**config.mk**
```make
export PLATFORM = ihp-sg13g2
export DESIGN_NAME = cast_output_port_stage
export DESIGN_NICKNAME = d
export VERILOG_FILES = /design/src/rtl/cast_noc_pkg.sv /design/src/rtl/cast_rr_arbiter.sv /design/src/rtl/cast_output_port_stage.sv
export SDC_FILE = /design/constraint.sdc
export NUM_CORES = 1
export LEC_CHECK = 0
export BUFFER_PORTS_ARGS = -buffer_cell sg13g2_buf_2
export CORE_UTILIZATION = 40
export CTS_BUF_LIST = sg13g2_buf_8 sg13g2_buf_16
export CTS_CLUSTER_SIZE = 8
export DETAILED_ROUTE_END_ITERATION = 10
export GPL_TIMING_DRIVEN = 0
export PLACE_DENSITY_LB_ADDON = 0.25
export SYNTH_ARGS = -nofsm -noshare
export SYNTH_HDL_FRONTEND = slang
export SYNTH_SLANG_ARGS = --single-unit
export TNS_END_PERCENT = 20
```
**constraint.sdc**
```tcl
create_clock -name clk -period 1.6 [get_ports clk]
set_clock_uncertainty 0.05 [all_clocks]
set_input_delay 0.16 -clock clk [delete_from_list [all_inputs] [get_ports clk]]
set_output_delay 0.16 -clock clk [all_outputs]
set_load 0.01 [all_outputs]
```
**src/rtl/cast_noc_pkg.sv**
```systemverilog
// Shared types for the cast NoC router: flit and one-hot VC vectors.
// Latency: n/a (types and helpers only).
// Backpressure: n/a.
package cast_noc_pkg;

   localparam int CAST_VN = 4;
   localparam int CAST_DW = 32;

   typedef logic [CAST_DW-1:0] flit_t;
   typedef logic [CAST_VN-1:0] vc_oh_t;

   localparam vc_oh_t VC_NONE = '0;

   // Index of the set bit of a one-hot VC vector (0 when none is set).
   function automatic int unsigned vc_idx(input vc_oh_t oh);
      int unsigned idx;
      idx = 0;
      for (int i = 0; i < CAST_VN; i++) begin
         if (oh[i]) idx = i;
      end
      return idx;
   endfunction

endpackage

```
**src/rtl/cast_rr_arbiter.sv**
```systemverilog
// Round-robin arbiter: first request at or after the pointer wins, one-hot grant.
// Latency: grant is combinational from req; pointer updates on the next edge.
// Backpressure: pointer holds unless en & |req, so a stalled consumer keeps priority fixed.
module cast_rr_arbiter #(
   parameter int N = 4
) (
   input  logic         clk,
   input  logic         rst,
   input  logic [N-1:0] req,
   input  logic         en,
   output logic [N-1:0] gnt
);

   localparam int PW = (N > 1) ? $clog2(N) : 1;

   logic [PW-1:0] ptr_q;
   logic [PW-1:0] ptr_nxt;

   // Circular scan from the pointer; remember the slot after the winner.
   always_comb begin
      logic          found;
      int            s;
      logic [PW-1:0] idx;
      gnt     = '0;
      ptr_nxt = ptr_q;
      found   = 1'b0;
      s       = 0;
      idx     = '0;
      for (int i = 0; i < N; i++) begin
         s = int'(ptr_q) + i;
         if (s >= N) s = s - N;
         idx = PW'(s);
         if (!found && req[idx]) begin
            found    = 1'b1;
            gnt[idx] = 1'b1;
            ptr_nxt  = (s == N - 1) ? '0 : PW'(s + 1);
         end
      end
   end

   // Pointer advances only when a grant is actually consumed.
   always_ff @(posedge clk) begin
      if (rst) begin
         ptr_q <= '0;
      end else if (en && (|req)) begin
         ptr_q <= ptr_nxt;
      end
   end

endmodule

```
**src/rtl/cast_output_port_stage.sv**
```systemverilog
// Link transmit stage: round-robin picks one VC flit per cycle into an output register.
// Latency: 1 cycle from ready_o[v] to the flit on data_o/vc_o/valid_o.
// Backpressure: ready_i low holds the register frozen and drops all ready_o; optional perf counters via CAST_OUT_PERF_CNT_EN.
module cast_output_port_stage
   import cast_noc_pkg::*;
#(
   parameter int VN = CAST_VN,
   parameter int DW = CAST_DW
`ifdef CAST_OUT_PERF_CNT_EN
   ,
   parameter int CNT_W = 32
`endif
) (
   input  logic                 clk,
   input  logic                 rst,
   input  logic [VN-1:0][DW-1:0] data_i,
   input  logic [VN-1:0]        valid_i,
   output logic [VN-1:0]        ready_o,
   output logic [DW-1:0]        data_o,
   output logic                 valid_o,
   output logic [VN-1:0]        vc_o,
   input  logic                 ready_i
`ifdef CAST_OUT_PERF_CNT_EN
   ,
   output logic [VN-1:0][CNT_W-1:0] tx_cnt,
   output logic [CNT_W-1:0]         stall_cnt
`endif
);

   logic [DW-1:0] data_q;
   logic [VN-1:0] vc_q;
   logic          valid_q;

   logic          send;
   logic          load_en;
   logic [VN-1:0] gnt;
   logic [DW-1:0] flit_sel;

   assign send    = valid_q & ready_i;
   assign load_en = ~valid_q | ready_i;

   cast_rr_arbiter #(.N(VN)) u_arb (
      .clk (clk),
      .rst (rst),
      .req (valid_i),
      .en  (load_en),
      .gnt (gnt)
   );

   assign ready_o = gnt & {VN{load_en & ~rst}};

   // One-hot mux of the granted VC's flit.
   always_comb begin
      flit_sel = '0;
      for (int v = 0; v < VN; v++) begin
         if (gnt[v]) flit_sel = data_i[v];
      end
   end

   // Output register: load on grant, otherwise clear valid once the flit is sent.
   always_ff @(posedge clk) begin
      if (rst) begin
         data_q  <= '0;
         vc_q    <= VN'(VC_NONE);
         valid_q <= 1'b0;
      end else if (load_en && (|gnt)) begin
         data_q  <= flit_sel;
         vc_q    <= gnt;
         valid_q <= 1'b1;
      end else if (send) begin
         valid_q <= 1'b0;
      end
   end

   assign data_o  = data_q;
   assign vc_o    = vc_q;
   assign valid_o = valid_q;

`ifdef CAST_OUT_PERF_CNT_EN
   logic [VN-1:0][CNT_W-1:0] tx_cnt_q;
   logic [CNT_W-1:0]         stall_cnt_q;

   // Per-VC sent flits and stalled cycles, wrapping at 2^CNT_W.
   always_ff @(posedge clk) begin
      if (rst) begin
         tx_cnt_q    <= '0;
         stall_cnt_q <= '0;
      end else begin
         for (int v = 0; v < VN; v++) begin
            if (send && vc_q[v]) tx_cnt_q[v] <= tx_cnt_q[v] + CNT_W'(1);
         end
         if (valid_q && !ready_i) stall_cnt_q <= stall_cnt_q + CNT_W'(1);
      end
   end

   assign tx_cnt    = tx_cnt_q;
   assign stall_cnt = stall_cnt_q;
`endif

endmodule

```
## After elaboration in Yosys (flattened, before gate mapping)

Index checks and enable logic that the tools add are counted.

| cells by class | value |
|---|---|
| $add $sub $neg | 11 |
| multiply operators | 0 |
| divide/modulo/power cells | 0 |
| magnitude comparators | 12 |
| equal/unequal tests | 4 |
| shift operators | 0 |
| multiplexer cells | 41 |
| bitwise operators | 9 |
| reductions and logical operators | 17 |

Operators with widths:

| operator | count |
|---|---|
| $mux W32 | 8 |
| $eq A32 B3 Y1 const B | 4 |
| $ge A32 B4 Y1 const B | 3 |
| $sub A32 B4 Y32 const B | 3 |
| $mux W2 | 8 |
| $mux W4 | 4 |
| $mux W1 | 13 |
| $lt A2 B3 Y1 const B | 4 |
| $or A4 B4 Y4 | 3 |
| $logic_and A1 B1 Y1 | 9 |
| $add A2 B2 Y2 const B | 4 |
| $bmux W1 S2 | 4 |
| $demux W1 S2 | 4 |
| $ge A2 B1 Y1 const B | 4 |
| $reduce_or A4 Y1 | 2 |
| $add A2 B2 Y3 const B | 2 |
| $and A4 B4 Y4 | 1 |
| $reduce_bool A4 Y1 | 1 |
| $sub A2 B3 Y4 const B | 1 |
| $add A2 B1 Y3 const B | 1 |
| $ge A2 B3 Y1 const B | 1 |
| $logic_not A1 Y1 | 3 |
| $and A1 B1 Y1 | 2 |
| $not A1 Y1 | 2 |
| other kinds (3) | 3 |

| word-level totals | value |
|---|---|
| register bits | 39 |
| bits in latches | 0 |
| bits in writable memories | 0 |
| bits in read-only memories | 0 |
| output and inout bits | 41 |
| word-level logic and storage cells | 98 |
| memories kept | 0 |

## Longest topological paths before layout

Gate-level depths: netlist (run 1).

| depth | value |
|---|---|
| depth in word-level cells | 18 |
| gate-level depth with buffers | 8 |
| depth with buffers taken out | 5 |

## Cells and area by module

A second synthesis (run 1) with hierarchy kept.

| second synthesis, totals | value |
|---|---|
| cells, all modules | 332 |
| area total of the unflattened synthesis | 5011.8 µm² |

By module, submodules not included:

| module | times used | cells an instance | area each (µm²) | seq. area each (µm²) |
|---|---|---|---|---|
| cast_output_port_stage | 1 | 281 | 4445.8 | 1812.6 |
| cast_rr_arbiter | 1 | 51 | 566.1 | 98.0 |

## Least setup slack after synthesis (run 1)

No wires, ideal clock.

| timing | value |
|---|---|
| kind | register to register |
| start | reg u_arb.ptr_q[1] |
| end | reg data_q[0] (netlist: data_o[0]) |
| library setup time | 138 ps |
| arrival time | 927 ps |
| required time | 1412 ps |
| slack | 485 ps |
| stages on the path, launching flop included | 8 |
| path buffers | 3 |
| cell sequence | dfrbpq_1 buf_8 a21o_1 a221oi_1 buf_4 buf_8 a221oi_1 a221oi_1 |

| between the ends | value |
|---|---|
| word-level cells in the longest chain between the ends | 18 |
| elaborated cells on any way between the ends | 65 |

RTL lines:

| what | RTL line | text |
|---|---|---|
| start: declaration | cast_rr_arbiter.sv:16 | `logic [PW-1:0] ptr_q;` |
| start signal: assignment | cast_rr_arbiter.sv:46 | `ptr_q <= ptr_nxt;` |
| parallel branches: the longest is 13 deep, another holds $sub A32 B4 Y32 | -- |  |
| $mux W4 (*) | cast_rr_arbiter.sv:33 | `if (!found && req[idx]) begin` |
| $mux W32 (4 in series) | cast_output_port_stage.sv:56 | `if (gnt[v]) flit_sel = data_i[v];` |
| end signal: assignment | cast_output_port_stage.sv:67 | `data_q <= flit_sel;` |
| end: declaration | cast_output_port_stage.sv:30 | `logic [DW-1:0] data_q;` |

Every way passes the cells marked *. The select of a mux whose other input is x is not followed.
A chain may end at the register's enable or synchronous reset.

## Final worst setup path (run 1)

| timing | value |
|---|---|
| start | reg u_arb.ptr_q[1] |
| end | out ready_o[1] |

| between the ends | value |
|---|---|
| word-level cells in the longest chain between the ends | 15 |
| elaborated cells on any way between the ends | 60 |

RTL lines:

| what | RTL line | text |
|---|---|---|
| parallel branches: the longest is 13 deep, another holds $sub A32 B4 Y32 | -- |  |
| $mux W4 (*) | cast_rr_arbiter.sv:33 |  |
| $and A4 B4 Y4 (*) | cast_output_port_stage.sv:50 | `assign ready_o = gnt & {VN{load_en & ~rst}};` |
| end: declaration | cast_output_port_stage.sv:18 | `output logic [VN-1:0] ready_o,` |

Marked as above.

==> results of run 1 <==
[cell type report]
cell class / instances / area (sq um)
inverters: 37 / 230
flip-flops and latches: 39 / 1910
tie cells: 39 / 283
fillers: 636 / 4360
clock inverters: 1 / 5.44
repair buffers: 202 / 1830
plain buffers: 34 / 602
multi-input cells: 163 / 1950
clock buffers: 9 / 212
[how the worst max path moves through the flow]
| stage | to | slack, ns | depth (start not counted) |
|---|---|---|---|
| floorplan | data_o[0] | 0.48 | 7 |
| global placement | data_o[31] | 0.29 | 8 |
| detailed placement | data_o[5] | -0.12 | 10 |
| CTS | ready_o[2] | 0.02 | 10 |
| global route | ready_o[3] | 0.002 | 7 |
| finish | ready_o[1] | 0.07 | 9 |
[metrics by stage]
| stage | util | power, mW | TNS [ns] |
|---|---|---|---|
| 2_1_floorplan | - | 2.01 | 0 |
| 3_3_place_gp | 0.574 | 2.31 | 0 |
| 3_5_place_dp | 0.592 | 2.36 | -1.97 |
| 4_1_cts | 0.615 | 3.06 | 0 |
| 5_1_grt | 0.617 | 3.20 | 0 |
| 6_report | 0.617 | 3.06 | 0 |
[where the power goes]
| part | switching (mW) | internal [mW] |
|---|---|---|
| Clock | 0.260 | 0.414 |
| Sequential | 0.0363 | 1.48 |
| Combinational | 0.416 | 0.453 |
[logic make-up after synthesis]
kind of cell	synth area share
flip-flops	0.408
multiplexers	0.0159
other	0.00155
buffers and inverters	0.176
AND/OR/NAND/NOR	0.0775
AO/OA/AOI/OAI	0.321
[layer usage]
| layer | up-vias | wire length [um] | GRT usage | part of all wire |
|---|---|---|---|---|
| Metal2 | 1338 | 7550 | 0.225 | 0.52 |
| Metal1 | 1562 | - | - | - |
| Metal4 | 0 | 334 | 0.00136 | 0.023 |
| Metal5 | - | 0 | 0 | 0 |
| Metal3 | 58 | 6650 | 0.150 | 0.46 |
[registers in the layout, summed over array words and instances, names as in the netlist]
| signal | cells |
|---|---|
| u_arb.ptr_q | 2 |
| data_o | 32 |
| valid_o | 1 |
| vc_o | 4 |
[Yosys cell counts (2+ instances only)]
cell / instances
nor3_1: 2
dlygate4sd2_1: 2
nor2_1: 7
o21ai_1: 6
buf_2: 2
and2_1: 4
buf_8: 13
a21o_1: 4
a221oi_1: 65
a21oi_1: 9
a22oi_1: 33
nor4_1: 4
mux2_1: 2
nand2_1: 9
dfrbpq_1: 39
buf_4: 16
inv_1: 36
nand2b_1: 8
nor2b_1: 3
or2_1: 3
[critical path, cell delays in order, from the launching register on]
cell and delay [ns]:
dfrbpq_2 0.20, buf_8 0.08, buf_4 0.09, a21o_1 0.11, a221oi_1 0.14, buf_4 0.16, buf_8 0.08, buf_4 0.11
and2_1 0.10, buf_2 0.08
[what timing repair did]
item,4_1_cts,5_1_grt
pin swaps,0,1
gates cloned,0,0
gates resized for setup,10,7
setup buffers,1,0
endpoints found under the setup margin,27,25
==> reports/metrics.yaml, run 1 <==
sta:
  rsz0062_at_grt: "false"
  max_freq_ghz: 0.654
  fin_hold_ws_ns: 0.158
  drv_fanout: 0
  slew_headroom: 0.918
  finalCritPeriodShare: 0.955
  fin_crit_ns: 1.53
  setup_viol: 0
  fin_ws_ns: 0.0714
  worst_pin_slew_ns: 0.206
  hold_viol: 0
  report.final.slew_viol_count: 0
critical_path:
  crit-reg2reg-launch: "u_arb.ptr_q[1]"
  path_class: "register to primary output"
  r2r_slack_ns: 0.10
  r2r_end: "data_o[5]"
  start_kind: "register"
  worstPathRequired_ns: 1.39
  startpoint: "u_arb.ptr_q[1]"
  worst_r2r_path_depth: 10
  crit_fanout: 8
  crit_arrival_ns: 1.32
  cp-end-kind: "primary output"
global_route:
  grt_max_degree: 9
  grt_usage: 0.0920
  antenna_found_initial: 0
  grt_pass1_wl_um: 21000
  grt_pass1_vias: 3122
  grt_overflow: 0
placement:
  place_ws_ns: -0.121
  dp_cells: 513
  placed_cell_area_sq_mm: 0.00673
  dp_hpwl_um: 12300
  gp_congestion: 0.565
  port_buffers: 173
floorplanning:
  start_util: 0.412
  die_height_um: 143
  core_sq_mm: 0.0114
  dieArea_sq_mm: 0.0205
  die_x_um: 143
  taps: 0
  fp-row-count: 28
  pin_count: 176
clocking:
  clk_pin_slew_ns: 0.03
  insertion_delay_ns: 0.17
  cts_tree: "built"
  ctsHtreeMaxLevel: 3
  postCtsHoldBufs: 0
  cts.sinks: 39
  numCtsBuffers: 9
  cts.path.max_buffers: 2
  ctsRootBufferMaster: "buf_8"
yosys:
  syn_area_sq_mm: 0.00468
  synth_ff_type: "dfrbpq_1"
  yosysTopAreaCell: "dfrbpq_1"
  yosysSeqAreaShare: 0.408
  synth_top_area_share: 0.408
  synth.avg_cell_area_sq_um: 17.1
  synth_seq_cells: 39
  syn_inst: 274
  netlist_top_cells_area: "dfrbpq_1, a221oi_1, a22oi_1, buf_8, buf_4"
  yosysUniqueCellTypes: 27
  yosys_warnings: 1
cells_and_area:
  final_cells: 524
  diodes: 0
  postLayoutCellArea_sq_mm: 0.00702
  layout_common_cells: "buf_2, a221oi_1, tiehi"
  fin_nets: 660
  area_growth_pct: 50.0
  final_common_cell: "buf_2"
  drive_above_1_share: 0.429
worst_hold_path:
  hold_class: "input port to register"
  whs_path_depth: 3
  min_to: "data_o[7]"
  min_from: "data_i[7]"
outcome:
  status: "finished clean"
routing:
  vias_per_cell: 5.65
  via_count: 2958
  first_pass_iters: 4
  drtAntennaViolNets: 0
  drt-initial-drc-count: 214
  drc: 0
  wl_um: 14500
  wl_per_cell_um: 27.7
power:
  ir_drop_uv: 8910
  p_per_area_mw_per_mm2: 436
  p_leak_nw: 320
flow_run:
  maxCapViolations: 0
Power figures use the tool's default switching activity.
==> inputs of run 2 (changes only) <==
--- a/config.mk
+++ b/config.mk
@@ -6,12 +6,13 @@
 export NUM_CORES = 1
 export LEC_CHECK = 0
 export BUFFER_PORTS_ARGS = -buffer_cell sg13g2_buf_2
-export CORE_UTILIZATION = 40
+export CORE_UTILIZATION = 46
 export CTS_BUF_LIST = sg13g2_buf_8 sg13g2_buf_16
 export CTS_CLUSTER_SIZE = 8
 export DETAILED_ROUTE_END_ITERATION = 10
 export GPL_TIMING_DRIVEN = 0
 export PLACE_DENSITY_LB_ADDON = 0.25
+export RECOVER_POWER = 100
 export SYNTH_ARGS = -nofsm -noshare
 export SYNTH_HDL_FRONTEND = slang
 export SYNTH_SLANG_ARGS = --single-unit
==> run 2 against run 1 <==
Sequential power about the same. Global-route usage increased by 1.2 points. Die area decreased by 9.9%. Register-to-register slack improved by 0.05 ns. Combinational power decreased by 2.9%. Hold slack got worse by 0.0044 ns. Critical path depth decreased by 2. Non-clock buffer count increased by 1. Maximum frequency decreased by 0.32%. Worst setup slack got worse by 0.0049 ns.
==> reports/metrics.yaml, run 2 (same netlist as run 1, synthesis figures left out) <==
critical_path:
  crit_chain: "inv_1 > a21o_1 > a21oi_2 > buf_4 > buf_1 > and2_1 > buf_2"  # was buf_8 > buf_4 > a21o_1 > a221oi_1 > buf_4 > buf_8 > buf_4 > and2_1 > buf_2
  crit_family: "buffers and inverters"  # unchanged
  path_buf_inv: 4  # was 6
  start_kind: "register"  # unchanged
  path_class: "register to primary output"  # unchanged
  cp_slowest_cell: "dfrbpq_2"  # unchanged
  crit_fanout: 8  # unchanged
  cp-end-kind: "primary output"  # unchanged
  worstPathRequired_ns: 1.39  # about the same
  crit_arrival_ns: 1.32  # about the same
  slowest_delay_ns: 0.20  # about the same
clocking:
  clk_pin_slew_ns: 0.03  # about the same
  cts.sinks: 39  # unchanged
  ctsRootBufferMaster: "buf_8"  # unchanged
  cts.path.max_buffers: 2  # unchanged
  ctsHtreeMaxLevel: 3  # unchanged
  numCtsBuffers: 9  # unchanged
  insertion_delay_ns: 0.17  # about the same
  cts_tree: "built"  # unchanged
placement:
  port_buffers: 173  # unchanged
  dp_hpwl_um: 12300  # about the same
  placed_cell_area_sq_mm: 0.00673  # unchanged
  gp_congestion: 0.557  # was 0.565
  dp_cells: 513  # unchanged
  place_ws_ns: -0.114  # was -0.121 ns
global_route:
  grt_pass1_vias: 3126  # was 3122
  grt_pass1_wl_um: 21300  # was 21000 um
  antenna_found_initial: 0  # unchanged
  grt_usage: 0.104  # was 0.0920
  grt_overflow: 0  # unchanged
  grt_max_degree: 9  # unchanged
cells_and_area:
  largest_reg_flops: 32  # unchanged
  layout_common_cells: "buf_2, a221oi_1, buf_1"  # was buf_2, a221oi_1, tiehi
  final_cells: 525  # was 524
  postLayoutCellArea_sq_mm: 0.00695  # was 0.00702 sq mm
  utilization: 0.705  # was 0.617
  drive_above_1_share: 0.360  # was 0.429
  fin_nets: 661  # was 660
  area_growth_pct: 48.4  # was 50.0%
  final_common_cell: "buf_2"  # unchanged
  diodes: 0  # unchanged
power:
  combPwrFrac: 0.278  # was 0.284
  p_seq_frac: 0.499  # was 0.495
  p_sw_mw: 0.713  # about the same
  p_per_area_mw_per_mm2: 437  # was 436 mW/mm^2
  p_leak_nw: 224  # was 320 nW
  ir_drop_uv: 6710  # was 8910 uV
  swShare: 0.235  # was 0.233
  total_power_mw: 3.04  # was 3.06 mW
  intPower_mw: 2.32  # was 2.35 mW
  p_clk_frac: 0.223  # was 0.221
floorplanning:
  die_height_um: 136  # was 143 um
  dieArea_sq_mm: 0.0185  # was 0.0205 sq mm
  pin_count: 176  # unchanged
  taps: 0  # unchanged
  core_sq_mm: 0.00986  # was 0.0114 sq mm
  start_util: 0.475  # was 0.412
  die_x_um: 136  # was 143 um
  fp-row-count: 26  # was 28
routing:
  wl_um: 14600  # was 14500 um
  wl_metal2_um: 7780  # was 7550 um
  wl_per_cell_um: 27.8  # was 27.7 um
  drtAntennaViolNets: 0  # unchanged
  dr_wl_metal3_um: 6280  # was 6650 um
  drc: 0  # unchanged
  drt-initial-drc-count: 242  # was 214
  via_count: 3058  # was 2958
  vias_per_cell: 5.82  # was 5.65
  first_pass_iters: 5  # was 4
  wl_metal4_um: 557  # was 334 um
sta:
  hold_viol: 0  # unchanged
  drv_fanout: 0  # unchanged
  fin_hold_ws_ns: 0.154  # was 0.158 ns
  rsz0062_at_grt: "true"  # was false
  max_freq_ghz: 0.652  # was 0.654 GHz
  worst_pin_slew_ns: 0.207  # was 0.206 ns
  fin_crit_ns: 1.53  # about the same
  finalCritPeriodShare: 0.958  # was 0.955
  report.final.slew_viol_count: 0  # unchanged
  fin_ws_ns: 0.0665  # was 0.0714 ns
  setup_viol: 0  # unchanged
  finalSetupTns_ns: 0  # unchanged
  slew_headroom: 0.917  # was 0.918
outcome:
  status: "finished clean"  # unchanged
flow_run:
  maxCapViolations: 0  # unchanged
worst_hold_path:
  hold_class: "input port to register"  # unchanged
[run 2: cell types whose count changed in the layout (fill, tap and decap cells not counted), sizes merged]
cell / before / now
buf: 243 / 244
[run 2: final cells by class]
cell class,count,area (sq um)
clock buffers,9,212
multi-input cells,163,1940
inverters,37,230
tie cells,39,283
clock inverters,1,5.44
repair buffers,203,1760
plain buffers,34,602
fillers,532,2910
flip-flops and latches,39,1910
[run 2: what timing repair did]
action,in CTS,in global routing
setup buffers,0,2
gates resized for setup,8,7
gates cloned,0,0
hold buffers,0,0
pin swaps,0,1
endpoints found under the setup margin,26,28
[run 2: worst paths after layout]
| check | startpoint | endpoint | slack [ns] | depth (start not counted) |
|---|---|---|---|---|
| hold reg to reg | data_o[24] | data_o[24] | 0.24 | 2 |
| hold / removal | data_i[15] | data_o[15] | 0.15 | 3 |
| setup / recovery | u_arb.ptr_q[1] | ready_o[3] | 0.07 | 7 |
| setup reg to reg | u_arb.ptr_q[1] | data_o[6] | 0.15 | 7 |
[run 2: worst reg2reg max path: stages, from the launching register on]
cell and delay, ns:
dfrbpq_2 0.20, inv_1 0.10, a21o_1 0.14, a21oi_2 0.18
buf_4 0.17, buf_1 0.18, a221oi_1 0.13, a221oi_1 0.17
[run 2: power by group through the flow]
stage	Sequential (mW)	Combinational (mW)	Clock, mW
2_1_floorplan	1.55	0.462	0
4_1_cts	1.52	0.846	0.683
6_report	1.51	0.844	0.678
5_1_grt	1.52	0.919	0.727
3_3_place_gp	1.52	0.783	0
3_5_place_dp	1.53	0.834	0
[run 2: routing by layer]
metal / track usage / vias up / share of wire
Metal1: - / 1561 / -
Metal3: 0.157 / 96 / 0.43
Metal2: 0.273 / 1401 / 0.53
Metal4: 0 / 0 / 0.038
Metal5: 0 / - / 0
==> inputs of run 3 (changes only) <==
--- a/config.mk
+++ b/config.mk
@@ -6,6 +6,7 @@
 export NUM_CORES = 1
 export LEC_CHECK = 0
 export BUFFER_PORTS_ARGS = -buffer_cell sg13g2_buf_2
+export CORE_ASPECT_RATIO = 0.75
 export CORE_UTILIZATION = 46
 export CTS_BUF_LIST = sg13g2_buf_8 sg13g2_buf_16
 export CTS_CLUSTER_SIZE = 8
==> constraint.sdc (replaced) <==
create_clock -name clk -period 1.6 [get_ports clk]
set_clock_uncertainty 0.05 [all_clocks]
set_input_delay 0.24 -clock clk [delete_from_list [all_inputs] [get_ports clk]]
set_output_delay 0.24 -clock clk [all_outputs]
set_load 0.01 [all_outputs]
==> run 3 against run 2 <==
Critical path depth rose by 4. Cell count up 0.76%. Highest routed layer unchanged. First-iteration DRC count shrank 29%.
==> reports/metrics.yaml, run 3 (same netlist as run 1, synthesis figures left out) <==
critical_path:
  worstPathRequired_ns: 1.31  # was 1.39 ns
  path_class: "input port to primary output"  # was register to primary output
  crit_fanout: 8  # unchanged
  start_kind: "input port"  # was register
  crit_arrival_ns: 1.24  # was 1.32 ns
  cp-end-kind: "primary output"  # unchanged
  worst_r2r_path_depth: 10  # was 7
global_route:
  grt_pass1_vias: 3257  # was 3126
  antenna_found_initial: 0  # unchanged
  grt_pass1_wl_um: 22600  # was 21300 um
  grt_usage: 0.108  # was 0.104
  grt_overflow: 0  # unchanged
  grt_max_degree: 9  # unchanged
routing:
  via_count: 3049  # was 3058
  vias_per_cell: 5.76  # was 5.82
  wl_um: 15000  # was 14600 um
  drc: 0  # unchanged
  first_pass_iters: 5  # unchanged
  drt-initial-drc-count: 173  # was 242
  wl_per_cell_um: 28.4  # was 27.8 um
  drtAntennaViolNets: 0  # unchanged
sta:
  worst_pin_slew_ns: 0.230  # was 0.207 ns
  hold_viol: 0  # unchanged
  drv_fanout: 0  # unchanged
  report.final.slew_viol_count: 0  # unchanged
  fin_ws_ns: 0.0679  # was 0.0665 ns
  slew_headroom: 0.908  # was 0.917
  setup_viol: 0  # unchanged
  fin_crit_ns: 1.53  # about the same
  max_freq_ghz: 0.653  # was 0.652 GHz
  finalCritPeriodShare: 0.958  # about the same
clocking:
  ctsHtreeMaxLevel: 3  # unchanged
  cts.path.max_buffers: 2  # unchanged
  numCtsBuffers: 9  # unchanged
  cts.sinks: 39  # unchanged
  clk_pin_slew_ns: 0.03  # about the same
  cts_tree: "built"  # unchanged
  ctsRootBufferMaster: "buf_8"  # unchanged
  insertion_delay_ns: 0.17  # about the same
worst_hold_path:
  hold_class: "input port to register"  # unchanged
  whs_path_depth: 3  # unchanged
floorplanning:
  dieArea_sq_mm: 0.0185  # about the same
  die_height_um: 122  # was 136 um
  fp-row-count: 22  # was 26
  pin_count: 176  # unchanged
  die_x_um: 152  # was 136 um
  core_sq_mm: 0.00966  # was 0.00986 sq mm
  start_util: 0.485  # was 0.475
  taps: 0  # unchanged
placement:
  dp_hpwl_um: 12700  # was 12300 um
  port_buffers: 173  # unchanged
  place_ws_ns: -0.209  # was -0.114 ns
  gp_congestion: 0.594  # was 0.557
  dp_cells: 513  # unchanged
power:
  ir_drop_uv: 11200  # was 6710 uV
  p_leak_nw: 212  # was 224 nW
  total_power_mw: 3.09  # was 3.04 mW
  p_per_area_mw_per_mm2: 438  # was 437 mW/mm^2
cells_and_area:
  final_cells: 529  # was 525
  largest_reg_flops: 32  # unchanged
  layout_common_cells: "buf_2, a221oi_1, buf_1"  # unchanged
  fin_nets: 665  # was 661
  diodes: 0  # unchanged
  drive_above_1_share: 0.359  # was 0.360
  final_common_cell: "buf_2"  # unchanged
  area_growth_pct: 50.7  # was 48.4%
outcome:
  status: "finished clean"  # unchanged
flow_run:
  maxCapViolations: 0  # unchanged
-- run 3: cell types whose count changed in the layout (fill, tap and decap cells not counted), sizes merged --
cell  before  now
buf      244  248
-- run 3: worst max-delay path, cell delays in order --
cell	delay (ns)
buf_1	0.06
buf_4	0.09
buf_2	0.12
nand2b_1	0.09
a21oi_1	0.08
a21o_1	0.11
buf_8	0.10
buf_4	0.10
buf_8	0.08
and2_1	0.08
buf_1	0.09
-- run 3: path summary, 6_finish.rpt --
check	startpoint	end	slack [ns]
max	valid_i[2]	ready_o[2]	0.07
min	data_i[9]	data_o[9]	0.24
max reg2reg	u_arb.ptr_q[1]	data_o[0]	0.09
min reg2reg	data_o[31]	data_o[31]	0.25
-- run 3: timing repair --
action / 4_1_cts / 5_1_grt
hold buffers: 0 / 0
gates resized for setup: 19 / 12
setup buffers: 4 / 2
pin swaps: 0 / 2
endpoints found under the setup margin: 28 / 25
-- run 3: layer usage --
metal   vias up  wire, um  track usage
Metal1     1573         -            -
Metal3       84      7100        0.181
Metal4        0       529      0.00131
Metal5        -         0            0
Metal2     1392      7400        0.264
-- run 3: cell type report --
| cell class | count | area, sq um |
|---|---|---|
| tie | 39 | 283 |
| clock inverter | 1 | 5.44 |
| fill | 493 | 2600 |
| multi-input combinational | 163 | 1950 |
| clock buffer | 9 | 212 |
| timing repair buffer | 207 | 1910 |
| sequential | 39 | 1910 |
| buffer | 34 | 564 |
| inverter | 37 | 230 |
-- run 3: where the power goes --
| group | switching (mW) | internal, mW |
|---|---|---|
| Combinational | 0.433 | 0.468 |
| Sequential | 0.0367 | 1.48 |
| Clock | 0.257 | 0.414 |
-- run 3: per-stage QoR --
step | util | setup TNS (ns) | hold WS (ns) | area, sq um
2_1_floorplan | - | 0 | 0.251 | 4960
3_3_place_gp | 0.676 | 0 | 0.235 | 6530
3_5_place_dp | 0.697 | -4.30 | 0.247 | 6730
4_1_cts | 0.732 | 0 | 0.225 | 7070
5_1_grt | 0.731 | -0.0117 | 0.232 | 7060
6_report | 0.731 | 0 | 0.241 | 7060
